$ cat config.mk
export PLATFORM = ihp-sg13g2
export DESIGN_NAME = be8_ram_dbg
export DESIGN_NICKNAME = d
export VERILOG_FILES = /design/src/rtl/be8_ram_dbg.sv
export SDC_FILE = /design/constraint.sdc
export NUM_CORES = 1
export LEC_CHECK = 0
export BUFFER_PORTS_ARGS = -buffer_cell sg13g2_buf_2
export CORE_MARGIN = 20
export CORE_UTILIZATION = 35
export CTS_CLUSTER_SIZE = 6
export DETAILED_ROUTE_END_ITERATION = 10
export HOLD_SLACK_MARGIN = 0.08
export PLACE_DENSITY_LB_ADDON = 0.25
export SLEW_MARGIN = 15
export SYNTH_ARGS = -nofsm -noshare
export SYNTH_HDL_FRONTEND = slang
export SYNTH_SLANG_ARGS = --single-unit
export TNS_END_PERCENT = 100
$ cat constraint.sdc
create_clock -name CLK -period 2.93 [get_ports CLK]
set_clock_uncertainty 0.05 [all_clocks]
set_input_delay 0.1465 -clock CLK [delete_from_list [all_inputs] [get_ports CLK]]
set_output_delay 0.1465 -clock CLK [all_outputs]
set_load 0.01 [all_outputs]
$ cat src/rtl/be8_ram_dbg.sv
// ---------------------------------------------------------------------------
// be8_ram_dbg
//   Parametrised RAM plus memory address register (MAR) for the BE8 core.
//   The CPU reaches the RAM through the MI/RI/RO bus strobes. A debugger can
//   take ownership through a request/ack handshake and then stream
//   set-address / write / read commands with an auto-incrementing MAR.
//   With CLEAR_ON_RESET=1 every word is zeroed after reset, one per cycle.
//
// Parameters
//   DATA_WIDTH      bus / memory word width (must be >= ADDR_WIDTH)
//   ADDR_WIDTH      MAR width, DEPTH = 2**ADDR_WIDTH (must be >= 2)
//   CLEAR_ON_RESET  1: zero sweep after reset, 0: contents left as they are
//
// Ports
//   CLK, RESET      rising-edge clock, synchronous active-high reset
//   MI, RI, RO      CPU strobes: load MAR, write mem[MAR], read mem[MAR]
//   BUS_IN          shared bus value (address or write data)
//   BUS_OUT/BUS_OE  mem[MAR] (asynchronous read) and its drive enable
//   MAR_OUT         current MAR for display
//   BUSY            clear sweep in progress
//   DEBUG_REQUEST   debugger asks for the RAM, DEBUG_ACK grants it
//   DEBUG_CMD       00 set-address, 01 write+inc, 10 read+inc, 11 nop
//   DEBUG_DATA      address (low ADDR_WIDTH bits) or write data
//   DEBUG_VALID     command valid, accepted when DEBUG_READY is high
//   DEBUG_RDATA     read result, qualified by the DEBUG_RVALID pulse
// ---------------------------------------------------------------------------
module be8_ram_dbg #(
    parameter int DATA_WIDTH     = 8,
    parameter int ADDR_WIDTH     = 4,
    parameter bit CLEAR_ON_RESET = 1'b1
) (
    input  logic                  CLK,
    input  logic                  RESET,
    input  logic                  MI,
    input  logic                  RI,
    input  logic                  RO,
    input  logic [DATA_WIDTH-1:0] BUS_IN,
    output logic [DATA_WIDTH-1:0] BUS_OUT,
    output logic                  BUS_OE,
    output logic [ADDR_WIDTH-1:0] MAR_OUT,
    output logic                  BUSY,
    input  logic                  DEBUG_REQUEST,
    output logic                  DEBUG_ACK,
    input  logic [1:0]            DEBUG_CMD,
    input  logic [DATA_WIDTH-1:0] DEBUG_DATA,
    input  logic                  DEBUG_VALID,
    output logic                  DEBUG_READY,
    output logic [DATA_WIDTH-1:0] DEBUG_RDATA,
    output logic                  DEBUG_RVALID
);

    localparam int DEPTH = 1 << ADDR_WIDTH;

    typedef enum logic [1:0] {
        ST_CLEAR = 2'b00,
        ST_IDLE  = 2'b01,
        ST_DEBUG = 2'b10
    } state_t;

    localparam logic [1:0] CMD_SET = 2'b00;
    localparam logic [1:0] CMD_WR  = 2'b01;
    localparam logic [1:0] CMD_RD  = 2'b10;

    localparam logic [ADDR_WIDTH-1:0] ADDR_ZERO = {ADDR_WIDTH{1'b0}};
    localparam logic [ADDR_WIDTH-1:0] ADDR_ONE  = {{(ADDR_WIDTH-1){1'b0}}, 1'b1};
    localparam logic [ADDR_WIDTH-1:0] ADDR_LAST = {ADDR_WIDTH{1'b1}};
    localparam logic [DATA_WIDTH-1:0] DATA_ZERO = {DATA_WIDTH{1'b0}};

    localparam state_t RESET_STATE = CLEAR_ON_RESET ? ST_CLEAR : ST_IDLE;

    state_t                  state_r;
    logic [ADDR_WIDTH-1:0]   mar_r;
    logic [ADDR_WIDTH-1:0]   clr_cnt_r;
    logic                    ack_r;
    logic                    busy_r;
    logic                    rvalid_r;
    logic [DATA_WIDTH-1:0]   rdata_r;
    logic [DATA_WIDTH-1:0]   mem_r [DEPTH];

    logic                    dbg_fire_s;
    logic                    mem_we_s;
    logic [ADDR_WIDTH-1:0]   mem_waddr_s;
    logic [DATA_WIDTH-1:0]   mem_wdata_s;

    // ack_r is high exactly while the debugger owns the RAM, so it doubles
    // as the command-accept qualifier.
    assign dbg_fire_s = ack_r & DEBUG_VALID;

    // Select the single memory write port source: sweep, CPU or debugger.
    // A write coinciding with RESET is dropped so that reset never alters
    // contents on its own.
    always_comb begin
        mem_we_s    = 1'b0;
        mem_waddr_s = mar_r;
        mem_wdata_s = BUS_IN;
        if (RESET) begin
            mem_we_s = 1'b0;
        end else begin
            case (state_r)
                ST_CLEAR: begin
                    mem_we_s    = 1'b1;
                    mem_waddr_s = clr_cnt_r;
                    mem_wdata_s = DATA_ZERO;
                end
                ST_IDLE: begin
                    mem_we_s = RI;
                end
                ST_DEBUG: begin
                    mem_wdata_s = DEBUG_DATA;
                    if (dbg_fire_s && (DEBUG_CMD == CMD_WR)) begin
                        mem_we_s = 1'b1;
                    end else begin
                        mem_we_s = 1'b0;
                    end
                end
                default: begin
                    mem_we_s = 1'b0;
                end
            endcase
        end
    end

    // Memory array write; no reset so it maps onto plain RAM.
    always_ff @(posedge CLK) begin
        if (mem_we_s) begin
            mem_r[mem_waddr_s] <= mem_wdata_s;
        end
    end

    // Ownership FSM with MAR, clear counter and debug read-back registers.
    always_ff @(posedge CLK) begin
        if (RESET) begin
            state_r   <= RESET_STATE;
            mar_r     <= ADDR_ZERO;
            clr_cnt_r <= ADDR_ZERO;
            ack_r     <= 1'b0;
            busy_r    <= CLEAR_ON_RESET;
            rvalid_r  <= 1'b0;
            rdata_r   <= DATA_ZERO;
        end else begin
            rvalid_r <= 1'b0;
            case (state_r)
                ST_CLEAR: begin
                    clr_cnt_r <= clr_cnt_r + ADDR_ONE;
                    if (clr_cnt_r == ADDR_LAST) begin
                        state_r <= ST_IDLE;
                        busy_r  <= 1'b0;
                        mar_r   <= ADDR_ZERO;
                    end
                end
                ST_IDLE: begin
                    // The RI write above uses the pre-edge MAR, so MI&RI
                    // writes the old address before MAR moves.
                    if (MI) begin
                        mar_r <= BUS_IN[ADDR_WIDTH-1:0];
                    end
                    if (DEBUG_REQUEST) begin
                        state_r <= ST_DEBUG;
                        ack_r   <= 1'b1;
                    end
                end
                ST_DEBUG: begin
                    if (DEBUG_VALID) begin
                        case (DEBUG_CMD)
                            CMD_SET: begin
                                mar_r <= DEBUG_DATA[ADDR_WIDTH-1:0];
                            end
                            CMD_WR: begin
                                mar_r <= mar_r + ADDR_ONE;
                            end
                            CMD_RD: begin
                                rdata_r  <= mem_r[mar_r];
                                rvalid_r <= 1'b1;
                                mar_r    <= mar_r + ADDR_ONE;
                            end
                            default: begin
                                mar_r <= mar_r;
                            end
                        endcase
                    end
                    // A command in the releasing cycle still executes;
                    // MAR is intentionally left where the debugger put it.
                    if (!DEBUG_REQUEST) begin
                        state_r <= ST_IDLE;
                        ack_r   <= 1'b0;
                    end
                end
                default: begin
                    // Unreachable encoding: fall back to CPU ownership.
                    state_r <= ST_IDLE;
                    ack_r   <= 1'b0;
                    busy_r  <= 1'b0;
                end
            endcase
        end
    end

    assign BUS_OUT      = mem_r[mar_r];
    assign BUS_OE       = RO & (state_r == ST_IDLE);
    assign MAR_OUT      = mar_r;
    assign BUSY         = busy_r;
    assign DEBUG_ACK    = ack_r;
    assign DEBUG_READY  = ack_r;
    assign DEBUG_RDATA  = rdata_r;
    assign DEBUG_RVALID = rvalid_r;

endmodule

$ cat ihp-sg13g2_excerpts/config.mk
# Excerpt of ihp-sg13g2/config.mk
# The design's config.mk overrides what is set with ?=.
export DONT_USE_CELLS += \
sg13g2_lgcp_1 \
sg13g2_sighold \
sg13g2_slgcp_1 \
sg13g2_dfrbp_2
export CORE_MARGIN ?= 17.5
export PLACE_DENSITY ?= 0.65
export MIN_ROUTING_LAYER    ?= Metal2
export MAX_ROUTING_LAYER    ?= Metal5
$ cat ihp-sg13g2_excerpts/tech.lef
# Excerpt of ihp-sg13g2/lef/sg13g2_tech.lef
LAYER Metal2
  TYPE ROUTING ;
  DIRECTION VERTICAL ;
  PITCH 0.48 ;
  WIDTH 0.20 ;
END Metal2
LAYER Metal3
  TYPE ROUTING ;
  DIRECTION HORIZONTAL ;
  PITCH 0.42 ;
  WIDTH 0.20 ;
END Metal3
LAYER Metal4
  TYPE ROUTING ;
  DIRECTION VERTICAL ;
  PITCH 0.48 ;
  WIDTH 0.20 ;
END Metal4
LAYER Metal5
  TYPE ROUTING ;
  DIRECTION HORIZONTAL ;
  PITCH 0.42 ;
  WIDTH 0.20 ;
END Metal5
# Excerpt of ihp-sg13g2/lef/sg13g2_stdcell.lef
SITE CoreSite
  CLASS CORE ;
  SIZE 0.48 BY 3.78 ;
END CoreSite
$ cat ihp-sg13g2_excerpts/setRC.tcl
# Excerpt of ihp-sg13g2/setRC.tcl
# kohm/um and pF/um, for estimates until the routed wires are extracted.
set_layer_rc -layer Metal2 -resistance 2.53519E-03 -capacitance 1.69121E-04
set_layer_rc -layer Metal3 -resistance 1.54329E-03 -capacitance 1.82832E-04
set_layer_rc -layer Metal4 -resistance 6.31424E-04 -capacitance 1.66454E-04
set_layer_rc -layer Metal5 -resistance 6.84051E-04 -capacitance 8.57431E-05
set_wire_rc -signal -resistance 2.07259E-03 -capacitance 1.73072E-04
set_wire_rc -clock -resistance 2.48603E-03 -capacitance 1.44812E-04
$ cat ihp-sg13g2_excerpts/cells.lib
/* Excerpt of the cell library that the flow read, with its values unchanged. It holds, for a
   selection of cell families, the type with the most total area after synthesis of run 1. It also
   covers part of the worst setup path after layout of run 1. Delay tables are given for some arcs
   of that path. Where several tables fit an arc's edges, the slowest sets its delay; tables that
   set no delay on this path are left out. The other tables are samples, cut to their first index
   points. Everything else is left out. */
/* ihp-sg13g2/lib/sg13g2_stdcell_typ_1p20V_25C.lib */
library (sg13g2_stdcell_typ_1p20V_25C) {
  delay_model : table_lookup;
  capacitive_load_unit (1,pf);
  leakage_power_unit : "1pW";
  time_unit : "1ns";
  voltage_unit : "1V";
  nom_temperature : 25;
  nom_voltage : 1.2;
  operating_conditions (sg13g2_stdcell_typ_1p20V_25C) {
    process : 1;
    temperature : 25;
    voltage : 1.2;
  }
  power_lut_template (POWER_7x7ds1) {
    variable_1 : input_transition_time;
    variable_2 : total_output_net_capacitance;
  }
  lu_table_template (TIMING_DELAY_7x7ds1) {
    variable_1 : input_net_transition;
    variable_2 : total_output_net_capacitance;
  }
  power_lut_template (passive_POWER_7x1ds1) {
    variable_1 : input_transition_time;
  }
  cell (sg13g2_dfrbpq_1) {
    area : 48.9888;
    cell_leakage_power : 510.516;
    pin (Q) {
      direction : "output";
      function : "IQ";
      max_capacitance : 0.3;
      timing () {
        related_pin : "CLK";
        timing_sense : non_unate;
        timing_type : rising_edge;
        cell_rise (TIMING_DELAY_7x7ds1) {
          index_1 ("0.0186, 0.0966, 0.174, 0.3294, 0.6408, 1.263, 2.5074");
          index_2 ("0.001, 0.0234, 0.039, 0.0648, 0.108, 0.18, 0.3");
          values ( \
            "0.156312, 0.221556, 0.264872, 0.336742, 0.456284, 0.655461, 0.98727", \
            "0.193883, 0.259702, 0.303134, 0.374646, 0.494267, 0.693571, 1.02603", \
            "0.219552, 0.28525, 0.328671, 0.400172, 0.519756, 0.718981, 1.05283", \
            "0.258003, 0.323679, 0.367198, 0.438686, 0.558207, 0.75734, 1.0894", \
            "0.313349, 0.378983, 0.422406, 0.494019, 0.613563, 0.812697, 1.14462", \
            "0.389671, 0.455303, 0.498808, 0.570266, 0.689911, 0.889149, 1.22102", \
            "0.492522, 0.55849, 0.601935, 0.673454, 0.793027, 0.992345, 1.32417" \
          );
        }
      }
    }
    pin (CLK) {
      direction : "input";
      capacitance : 0.00276968;
      rise_capacitance : 0.00296935;
      fall_capacitance : 0.00253673;
      internal_power () {
        rise_power (passive_POWER_7x1ds1) {
          index_1 ("0.0186, 0.0966, 0.174");
          values ( \
            "0.0110468, 0.0106605, 0.0106869" \
          );
        }
      }
    }
    pin (D) {
      direction : "input";
      capacitance : 0.00141962;
      rise_capacitance : 0.00140953;
      fall_capacitance : 0.00142972;
    }
    pin (RESET_B) {
      direction : "input";
      capacitance : 0.00508666;
      rise_capacitance : 0.00509659;
      fall_capacitance : 0.00507838;
    }
    ff (IQ,IQN) {
      clear : "RESET_B'";
      clocked_on : "CLK";
      next_state : "D";
    }
  }
  cell (sg13g2_mux2_1) {
    area : 18.144;
    cell_leakage_power : 246.339;
    pin (X) {
      direction : "output";
      function : "(!S*A0)+(S*A1)";
      max_capacitance : 0.3;
      internal_power () {
        related_pin : "S";
        rise_power (POWER_7x7ds1) {
          index_1 ("0.0186, 0.0966");
          index_2 ("0.001, 0.0234");
          values ( \
            "0.00907677, 0.00945737", \
            "0.00898543, 0.00934673" \
          );
        }
      }
    }
    pin (A0) {
      direction : "input";
      capacitance : 0.00278055;
      rise_capacitance : 0.00282301;
      fall_capacitance : 0.00273808;
    }
    pin (A1) {
      direction : "input";
      capacitance : 0.00288461;
      rise_capacitance : 0.0029269;
      fall_capacitance : 0.00284232;
    }
    pin (S) {
      direction : "input";
      capacitance : 0.00505031;
      rise_capacitance : 0.00509659;
      fall_capacitance : 0.00500403;
    }
  }
  cell (sg13g2_mux4_1) {
    area : 38.1024;
    pin (X) {
      direction : "output";
      function : "(A0*(!S0*!S1))+(A1*(S0*!S1))+(A2*(!S0*S1))+(A3*(S0*S1))";
      max_capacitance : 0.3;
      timing () {
        related_pin : "S0";
        timing_sense : negative_unate;
        timing_type : combinational;
        when : "(A2 * !A3 * S1)";
        cell_fall (TIMING_DELAY_7x7ds1) {
          index_1 ("0.0186, 0.0966, 0.174, 0.3294, 0.6408, 1.263, 2.5074");
          index_2 ("0.001, 0.0234, 0.039, 0.0648, 0.108, 0.18, 0.3");
          values ( \
            "0.194835, 0.275779, 0.316005, 0.376246, 0.473544, 0.633285, 0.898353", \
            "0.234428, 0.315231, 0.355565, 0.416041, 0.513167, 0.672991, 0.938279", \
            "0.259685, 0.3404, 0.380296, 0.440952, 0.538142, 0.697789, 0.963171", \
            "0.296848, 0.377372, 0.417106, 0.477745, 0.574825, 0.734406, 0.999884", \
            "0.352369, 0.433161, 0.472763, 0.533236, 0.630368, 0.789764, 1.05485", \
            "0.432988, 0.514317, 0.554269, 0.61458, 0.711835, 0.871289, 1.13639", \
            "0.545097, 0.628162, 0.66899, 0.729649, 0.827378, 0.987331, 1.25271" \
          );
        }
      }
    }
    pin (A0) {
      direction : "input";
      capacitance : 0.0027824;
      rise_capacitance : 0.00282588;
      fall_capacitance : 0.00273892;
    }
    pin (A1) {
      direction : "input";
      capacitance : 0.00275974;
      rise_capacitance : 0.00280055;
      fall_capacitance : 0.00271894;
    }
    pin (A2) {
      direction : "input";
      capacitance : 0.00278105;
      rise_capacitance : 0.0028228;
      fall_capacitance : 0.0027393;
    }
    pin (A3) {
      direction : "input";
      capacitance : 0.00284281;
      rise_capacitance : 0.00288339;
      fall_capacitance : 0.00280222;
    }
    pin (S0) {
      direction : "input";
      capacitance : 0.00824878;
      rise_capacitance : 0.00983066;
      fall_capacitance : 0.0066669;
    }
    pin (S1) {
      direction : "input";
      capacitance : 0.00501805;
      rise_capacitance : 0.0050733;
      fall_capacitance : 0.0049628;
    }
  }
  cell (sg13g2_nand2_1) {
    area : 7.2576;
    cell_leakage_power : 81.2456;
    pin (Y) {
      direction : "output";
      function : "!(A*B)";
      max_capacitance : 0.3;
    }
    pin (A) {
      direction : "input";
      capacitance : 0.00288593;
      rise_capacitance : 0.00292764;
      fall_capacitance : 0.00284422;
    }
    pin (B) {
      direction : "input";
      capacitance : 0.00297812;
      rise_capacitance : 0.00309603;
      fall_capacitance : 0.0028602;
    }
  }
  cell (sg13g2_o21ai_1) {
    area : 9.072;
    cell_leakage_power : 126.64;
    pin (Y) {
      direction : "output";
      function : "!((A1+A2)*B1)";
      max_capacitance : 0.3;
    }
    pin (A1) {
      direction : "input";
      capacitance : 0.00337155;
      rise_capacitance : 0.00346418;
      fall_capacitance : 0.00327892;
    }
    pin (A2) {
      direction : "input";
      capacitance : 0.0033406;
      rise_capacitance : 0.00352754;
      fall_capacitance : 0.00315366;
    }
    pin (B1) {
      direction : "input";
      capacitance : 0.00320963;
      rise_capacitance : 0.00329962;
      fall_capacitance : 0.00311964;
    }
  }
}
# The excerpt's cells in the synthesized netlist of run 1
# synth_cell_usage
cell_type	count	area_um2
dfrbpq_1	153	7495.3
mux2_1	156	2830.5
mux4_1	32	1219.3
nand2_1	44	319.3
o21ai_1	32	290.3
other types (30)	172	1961.0
all cells	589	14115.7

# Worst setup path after layout of run 1, arc by arc
# Extracted parasitics: loads include the wires, and delays are computed at the effective capacitance, not at the whole load.
# layout_path_start
kind	register -> output
launch_clock_arrival_ns	0.3564
# layout_path_arcs
cell_type	pins	edge_in_out	wire_delay_in_ns	input_slew_ns	load_cap_pF	arc_delay_ns	t_out_ns
dfrbpq_1	CLK->Q	rise->rise	0.0000	0.0238	0.0897	0.4056	0.7620
buf_2	A->X	rise->rise	0.0042	0.3656	0.0714	0.2697	1.0359
buf_1	A->X	rise->rise	0.0013	0.1534	0.0532	0.2478	1.2849
mux4_1	S0->X	rise->fall	0.0002	0.2210	0.0050	0.2854	1.5706
mux2_1	A1->X	fall->fall	0.0000	0.0486	0.0069	0.1291	1.6997
mux2_1	A1->X	fall->fall	0.0000	0.0452	0.0053	0.1221	1.8218
buf_2	A->X	fall->fall	0.0001	0.0418	0.0125	0.0873	1.9092
# layout_path_end
arrival_time_ns	1.9094
required_time_ns	2.7335
path_slack_ns	0.8241

==> impl_metrics.csv, run 1 <==
group,metric,value,unit
critical_path,crit_fanout,8,
power,power_frac_clock,0.407,
min_path,hold_class,"primary input to flip-flop",
critical_path,cp_cell_sequence,"buf_2 -> buf_1 -> mux4_1 -> mux2_1 -> mux2_1 -> buf_2",
timing,fanout_violations,1,
power,power.internal,4.85,mW
synthesis,synth_warnings,1,
cells_and_area,area_growth,20.4,%
route,wl_metal4,1300,µm
route,wl_metal3,11600,µm
power,power_frac_seq,0.535,
route,vias_per_cell,6.02,
cts,cts_root_buffer,"buf_8",
cells_and_area,layout.cells.non_filler,853,
cts,cts_tree,"built",
power,ir_drop,0.00572,V
cts,post_cts_resized,0,
critical_path,arrival,1.91,ns
placement,io_buffers,49,
grt,grt_pass1_wl,40800,µm
grt,grtUsageTotal,0.0628,
die,tap_cells,0,
synthesis,syn_avg_cell_area,24.0,µm²
route,wl_per_cell,31.8,µm
power,cellLeakagePower,1510,nW
cts,cts_made_buffers,49,
die,dieArea,0.0580,mm²
power,switching_power,0.924,mW
route,wirelength,27100,µm
power,comb_power_share,0.059,
run,drv_cap,0,
grt,overflow,0,
die,rows,52,
critical_path,crit_required,2.73,ns
cts,clockBufferDepth,3,
timing,fmax,475,MHz
timing,min_period,2.11,ns
route,first_pass_iters,4,
die,die_h,241,µm
timing,finalHoldViolCount,0,
die,fp.coreArea,0.0394,mm²
synthesis,yosysSeqAreaShare,0.531,
timing,tightest_slew,0.754,ns
timing,period_share,0.719,
cts,insertion_delay,0.37,ns
route,ant_nets,0,
route,drc,0,
timing,setup_viol_count_final,0,
cts,cts_hold_buf,9,
critical_path,crit_type,"flip-flop to primary output",
power,swShare,0.160,
critical_path,critPathSlowestCell,"dfrbpq_1",
cts,cts_max_level,5,
run_status,violations,"fanout limit",
cells_and_area,layout-drive-gt1-share,0.142,
placement,gp_congestion,0.467,
synthesis,synth_top_cell_area_share,0.531,
critical_path,path_delay_family,"buffers and inverters",
cells_and_area,num_antenna_cells,0,
critical_path,critPathMaxStageDelay,0.41,ns
route,drtIter0Drc,202,
placement,dp_hpwl,20000,µm
timing,maxSlewHeadroom,0.699,
die,initial_core_util,0.358,
cells_and_area,nets,873,
timing,rsz0062_at_grt,"false",
synthesis,synth_area_leaders,"dfrbpq_1, mux2_1, mux4_1",
cts,cts_setup_buffers,0,
synthesis,postSynthCellCount,589,
route,vias,5131,
synthesis,yosys.area.top_type,"dfrbpq_1",
cts,clkTransAtPathRegs,0.03,ns
die,ioPinCount,50,
cts,cts_num_sinks,153,
timing,tns,0,ns
grt,grt_pass1_vias,5467,
synthesis,synth_area,0.0141,mm²
grt,antenna_found_initial,0,
placement,dp.cells,787,
cells_and_area,fin_util,0.431,
grt,grt_max_degree,17,
critical_path,end_kind,"primary output",
timing,finalMaxSlewViolations,0,
power,power_density,340,mW/mm²
critical_path,start_kind,"flip-flop",
die,die_width,241,µm
synthesis,ys_seq_elements,153,
run_status,status,"complete, but fails checks",
route,wl_metal2,14200,µm
critical_path,cp_num_buf_inv,3,
synthesis,synth.distinct_cells,35,
-- worst reg2reg max path, stage by stage, from the launching register on --
cell	delay (ns)
dfrbpq_1	0.22
buf_1	0.16
nor3_2	0.14
buf_1	0.18
buf_1	0.19
nor3_1	0.08
o21ai_1	0.59
mux2_1	0.29
-- kinds of logic after synthesis --
logic type / synth area share
AOI/OAI and AO/OA: 0.0357
buffers and inverters: 0.0611
DFF: 0.531
muxes: 0.287
and+or+nand+nor: 0.0787
xor gates and xnor gates: 0.00617
other: 0.000514
-- placed cells by master, fill, tap and decap left out --
cell type      instances
or2_1                  2
dfrbpq_1             153
buf_8                 33
nor2b_2                1
nand4_1                2
inv_4                  1
a21oi_1               10
buf_2                 50
nor2b_1                3
nor4_1                12
and2_1                 3
dlygate4sd3_1         10
buf_1                 59
inv_2                  1
xnor2_1                1
nor2_1                 9
nor3_2                 9
a22oi_1               10
nand2_1               44
nand2_2                2
nand2b_1               6
a21oi_2                1
nor4_2                 2
and4_1                 1
inv_1                 13
xor2_1                 5
mux2_1               156
tiehi                153
nand3_1                7
buf_16                16
nor3_1                 9
mux4_1                32
nor2_2                 3
o21ai_1               32
nand2b_2               2
-- synth_stat cells --
cell        n
nor2_2      3
a21oi_2     1
nor4_1     12
and4_1      1
nand2_2     2
nor2_1      9
buf_1      10
xor2_1      5
a21oi_1    10
nand3_1     7
tiehi       1
and2_1      3
nand2b_1    6
buf_8       6
nor3_1      9
buf_16      2
nor3_2      9
o21ai_1    32
inv_1       6
xnor2_1     1
or2_1       2
inv_2       1
nor2b_2     1
a22oi_1    10
buf_2      27
mux4_1     32
nand4_1     2
nor2b_1     3
nor4_2      2
nand2b_2    2
inv_4       1
buf_4      18
dfrbpq_1  153
mux2_1    156
nand2_1    44
-- final timing paths --
check / from / to / slack [ns] / depth (start not counted)
max: flip-flop / BUS_OUT[1] / 0.82 / 6
min reg2reg: DEBUG_RDATA[1] / DEBUG_RDATA[1] / 0.23 / 2
max reg2reg: state_r[1] / mem_r[10][7] / 0.91 / 7
min: BUS_IN[5] / mem_r[4][5] / 0.11 / 4
-- registers in the layout (all words and copies together), names as in the netlist, named ones only --
name,cells
mem_r,128
state_r,2
MAR_OUT,4
BUSY,1
DEBUG_RDATA,8
DEBUG_ACK,1
DEBUG_RVALID,1
clr_cnt_r,4
-- power groups by stage --
stage	Sequential, mW	Clock (mW)	Combinational, mW
after floorplan	3.09	0	0.261
after global placement	3.10	0	0.329
after detailed placement	3.11	0	0.334
after CTS	3.09	2.38	0.341
after global routing	3.10	2.48	0.375
final	3.09	2.35	0.339
-- metal layers --
metal   GRT usage  up-vias  share of wire
Metal5          0        -              0
Metal4    0.00323        0          0.048
Metal3     0.0979      121           0.43
Metal2      0.157     2366           0.53
Metal1          -     2644              -
-- layout make-up --
| class | count | area [µm²] |
|---|---|---|
| timing repair buffer | 119 | 1050 |
| sequential | 153 | 7500 |
| clock buffer | 49 | 1500 |
| fill | 2292 | 22400 |
| multi-input combinational | 364 | 5750 |
| tie | 153 | 1110 |
| inverter | 8 | 50.8 |
| clock inverter | 7 | 38.1 |
-- per-stage QoR --
stage	hold slack (ns)	worst slack, ns	instance area [µm²]	power (mW)
final	0.108	0.824	17000	5.77
after global routing	0.123	0.672	17000	5.95
after CTS	0.0854	0.746	17000	5.81
after detailed placement	0.225	0.888	15300	3.44
after global placement	0.219	0.957	15300	3.43
after floorplan	0.229	1.71	15200	3.35
(Power assumes the default switching activity.)
==> run 2, diff against run 1 <==
Clock period 2.93 ns to 2.2 ns, I/O delays scaled along.
==> impl_metrics.csv, run 2 (synthesized netlist as in run 1, its figures left out) <==
group,metric,value,unit
route,vias_per_cell,5.85,
critical_path,path_delay_family,"buffers and inverters",
run_status,violations,"fanout limit",
timing,tns,0,ns
route,wl_per_cell,31.2,µm
run,drv_cap,0,
critical_path,end_kind,"flip-flop",
placement,place_area,0.0153,mm²
die,dieArea,0.0580,mm²
critical_path,cp_cell_sequence,"buf_1 -> buf_1 -> nor2b_2 -> o21ai_1 -> a21oi_1 -> a21oi_1 -> dlygate4sd3_1 -> a21oi_1 -> dlygate4sd3_1",
timing,whs,0.110,ns
critical_path,crit_type,"flip-flop to flip-flop",
die,fp.coreArea,0.0394,mm²
critical_path,crit_fanout,8,
timing,maxSlewHeadroom,0.629,
cts,clockBufferDepth,3,
run_status,status,"complete, but fails checks",
critical_path,critPathSlowestCell,"dlygate4sd3_1",
grt,metal2_usage,0.157,
cells_and_area,layout-drive-gt1-share,0.155,
critical_path,worstReg2RegStart,"state_r[1]",
grt,gr-usage-metal3,0.0970,
route,vias,4950,
critical_path,cpMostUsedCell,"a21oi_1",
min_path,hp-start,"DEBUG_DATA[3]",
cts,post_cts_resized,0,
route,ant_nets,0,
cells_and_area,regArea,0.00750,mm²
power,ir_drop,0.00708,V
min_path,hold_class,"primary input to flip-flop",
timing,tightest_slew,0.930,ns
timing,worst_slack,0.140,ns
grt,grt_max_degree,17,
cells_and_area,layout_commonest_cell,"mux2_1",
die,die_width,241,µm
placement,dp.cells,779,
cells_and_area,regMostFlops,"mem_r",
power,power_density,451,mW/mm²
cells_and_area,fin_util,0.431,
die,die_h,241,µm
die,rows,52,
min_path,hold_end,"MAR_OUT[3]",
critical_path,arrival,2.25,ns
cells_and_area,largest_register_ffs,128,
die,initial_core_util,0.358,
route,drtIter0Drc,229,
cells_and_area,nets,866,
route,drc,0,
critical_path,rrSetupSlack,0.14,ns
cells_and_area,fill_cells,2284,
cells_and_area,num_antenna_cells,0,
critical_path,reg2regPathDepth,9,
critical_path,crit_required,2.39,ns
timing,finalMaxSlewViolations,0,
cts,cts_max_level,5,
cts,cts_hold_buf,11,
critical_path,critPathMaxStageDelay,0.40,ns
cts,cts_made_buffers,49,
grt,grt_pass1_vias,5559,
placement,gp_congestion,0.461,
cts,cts_root_buffer,"buf_8",
power,total_power,7.67,mW
grt,grt_pass1_wl,40700,µm
cells_and_area,layout_common_cells,"mux2_1, dfrbpq_1, tiehi",
placement,dp_slack,0.329,ns
cells_and_area,area_growth,20.3,%
die,ioPinCount,50,
min_path,holdPathStages,5,
route,wirelength,26400,µm
critical_path,cp_num_buf_inv,4,
timing,rsz0062_at_grt,"false",
timing,fanout_violations,1,
timing,finalHoldViolCount,0,
cells_and_area,multi_input_area,0.00575,mm²
grt,grtUsageTotal,0.0621,
power,cellLeakagePower,1520,nW
placement,dp_hpwl,19300,µm
timing,period_share,0.936,
critical_path,start_kind,"flip-flop",
cts,cts_setup_buffers,0,
timing,fmax,486,MHz
grt,antenna_found_initial,0,
die,tap_cells,0,
grt,overflow,0,
cts,insertion_delay,0.37,ns
placement,io_buffers,49,
grt,top_usage_layer,"Metal2",
cts,clkTransAtPathRegs,0.03,ns
cts,cts_tree,"built",
timing,setup_viol_count_final,0,
timing,min_period,2.06,ns
cts,cts_num_sinks,153,
cells_and_area,fin_area,0.0170,mm²
cells_and_area,layout.cells.non_filler,846,
grt,use_metal4,0.000826,
route,first_pass_iters,4,
run 2: cell count changes in the layout (fill, tap and decap cells not counted), sizes merged:
cell and delta:
dlygate4sd3 +1, buf -8
run 2: power by group:
group / internal, mW / switching, mW / total [mW]
registers: 4.04 / 0.0714 / 4.11
logic: 0.253 / 0.190 / 0.443
clock network: 2.16 / 0.950 / 3.11
run 2: worst max path at each step:
stage,slack (ns),from,depth (start not counted),end
detailed placement,0.33,state_r[1],7,DEBUG_RDATA[4]
global placement,0.37,state_r[1],7,DEBUG_RDATA[6]
finish,0.14,state_r[1],9,flip-flop
floorplan,0.98,state_r[1],7,mem_r[10][7]
CTS,0.19,state_r[1],9,flip-flop
global route,0.04,state_r[1],9,flip-flop
run 2: final cells by class:
cell class,count,share of cell area
clock inverters,7,0.00224
flip-flops and latches,153,0.441
repair buffers,112,0.0610
inverters,8,0.00299
clock buffers,49,0.0885
tie cells,153,0.0654
multi-input cells,364,0.339
run 2: tightest hold or removal path, cell delays in order:
cell and delay [ns]:
buf_2 0.06, o21ai_1 0.10, a21oi_1 0.04, a21oi_1 0.06, a21oi_1 0.10
run 2: routing by layer:
| metal | share of wire | wire (µm) |
|---|---|---|
| Metal5 | 0 | 0 |
| Metal4 | 0.028 | 734 |
| Metal3 | 0.43 | 11300 |
| Metal2 | 0.54 | 14300 |
==> run 3, diff against run 2 <==
Settings changed: CORE_ASPECT_RATIO from default to 1.2.
Clock period 2.2 ns to 1.8 ns, I/O delays scaled along.
==> impl_metrics.csv, run 3 (synthesized netlist as in run 1, its figures left out) <==
group,metric,value,unit
route,wl_per_cell,31.6,µm
timing,finalHoldViolCount,0,
power,cellLeakagePower,1500,nW
power,comb_power_share,0.059,
die,tap_cells,0,
power,power.internal,7.90,mW
min_path,hold_end,"MAR_OUT[0]",
route,first_pass_iters,4,
route,drc,0,
grt,grt_pass1_vias,5398,
power,power_frac_seq,0.535,
grt,grt_pass1_wl,40900,µm
die,die_h,260,µm
critical_path,rrSetupSlack,0.13,ns
critical_path,crit_required,1.97,ns
timing,whs,0.130,ns
critical_path,arrival,1.83,ns
critical_path,r2r_end,"MAR_OUT[1]",
critical_path,crit_type,"flip-flop to flip-flop",
critical_path,start_kind,"flip-flop",
timing,min_period,1.67,ns
placement,io_buffers,49,
min_path,holdPathStages,5,
cells_and_area,nets,880,
grt,gr-usage-metal3,0.0975,
cells_and_area,regMostFlops,"mem_r",
cells_and_area,num_antenna_cells,0,
route,vias_per_cell,5.92,
cts,cts_made_buffers,49,
power,total_power,9.40,mW
grt,metal2_usage,0.161,
cells_and_area,multi_input_area,0.00575,mm²
power,power_density,548,mW/mm²
grt,antenna_found_initial,0,
run_status,violations,"fanout limit",
cts,cts_tree,"built",
timing,tns,0,ns
cells_and_area,layout-drive-gt1-share,0.167,
die,rows,57,
power,power_frac_clock,0.406,
timing,setup_viol_count_final,0,
placement,dp_slack,0.153,ns
cells_and_area,largest_register_ffs,128,
placement,gp_congestion,0.557,
power,switching_power,1.50,mW
critical_path,end_kind,"flip-flop",
route,ant_nets,0,
timing,rsz0062_at_grt,"false",
critical_path,crit_fanout,8,
cts,cts_root_buffer,"buf_8",
min_path,hold_class,"primary input to flip-flop",
timing,fanout_violations,1,
cts,cts_max_level,5,
grt,grtUsageTotal,0.0630,
cells_and_area,layout_common_cells,"mux2_1, tiehi, dfrbpq_1",
grt,overflow,0,
cells_and_area,fill_cells,2312,
cts,cts_setup_buffers,0,
min_path,hp-start,"DEBUG_DATA[0]",
timing,worst_slack,0.134,ns
cts,clockBufferDepth,3,
placement,place_area,0.0154,mm²
grt,top_usage_layer,"Metal2",
cells_and_area,area_growth,21.6,%
critical_path,reg2regPathDepth,6,
cts,clkTransAtPathRegs,0.03,ns
grt,use_metal4,0.000675,
timing,maxSlewHeadroom,0.761,
cells_and_area,fin_area,0.0172,mm²
power,swShare,0.160,
die,ioPinCount,50,
route,drtIter0Drc,239,
route,wirelength,27200,µm
timing,tightest_slew,0.598,ns
cells_and_area,regArea,0.00750,mm²
grt,grt_max_degree,17,
die,die_width,223,µm
timing,fmax,600,MHz
cts,cts_num_sinks,153,
die,dieArea,0.0581,mm²
run,drv_cap,0,
die,fp.coreArea,0.0394,mm²
cells_and_area,layout_commonest_cell,"mux2_1",
timing,period_share,0.925,
die,initial_core_util,0.358,
power,ir_drop,0.00584,V
placement,dp_hpwl,19900,µm
timing,finalMaxSlewViolations,0,
route,vias,5087,
critical_path,worstReg2RegStart,"state_r[1]",
cts,insertion_delay,0.37,ns
run_status,status,"complete, but fails checks",
==> run 3: cell types whose count changed in the layout (fill, tap and decap cells not counted), sizes merged <==
cell and change:
buf +13, dlygate4sd3 +1
==> run 3: layer usage <==
layer / routed length [µm] / vias up
Metal2: 14800 / 2315
Metal5: 49 / -
Metal4: 520 / 2
Metal3: 11800 / 100
Metal1: - / 2670
==> run 3: repair_timing <==
action | in CTS | in global routing
endpoints found under the setup margin | 2 | 9
hold buffers | 12 | 0
gates resized for setup | 3 | 5
endpoints found under the hold margin | 17 | 0
==> run 3: final cells by class <==
cell class	count	area share
Clock buffer	49	0.0877
Inverter	8	0.00296
Clock inverter	7	0.00222
Sequential cell	153	0.437
Tie cell	153	0.0647
Multi-Input combinational cell	364	0.335
Timing Repair Buffer	126	0.0703
==> run 3: power groups by stage <==
stage	clock, mW	combinational, mW	sequential (mW)
after floorplan	0	0.425	5.03
after global placement	0	0.528	5.06
after detailed placement	0	0.536	5.07
after global routing	4.02	0.603	5.05
after CTS	3.86	0.552	5.03
final	3.82	0.552	5.03
==> run 3: worst max-delay path, cell delays in order (launching register included) <==
cell	delay, ns
dfrbpq_1	0.20
buf_1	0.16
buf_1	0.17
nor2_1	0.26
a22oi_1	0.14
dlygate4sd3_1	0.41
a21oi_1	0.13
==> run 3: worst max path at each step <==
stage / endpoint / slack (ns) / start
after detailed placement: mem_r[15][7] / 0.15 / DEBUG_ACK
after floorplan: mem_r[10][7] / 0.58 / state_r[1]
final: MAR_OUT[1] / 0.13 / state_r[1]
after CTS: BUS_OUT[6] / 0.004 / flip-flop
after global placement: mem_r[15][0] / 0.20 / DEBUG_ACK
after global routing: MAR_OUT[1] / 0.05 / state_r[1]
==> run 3: per-stage QoR <==
stage,utilization,instances
CTS,0.435,860
floorplan,-,741
detailed placement,0.390,792
global route,0.436,860
finish,0.436,860
global placement,0.390,792
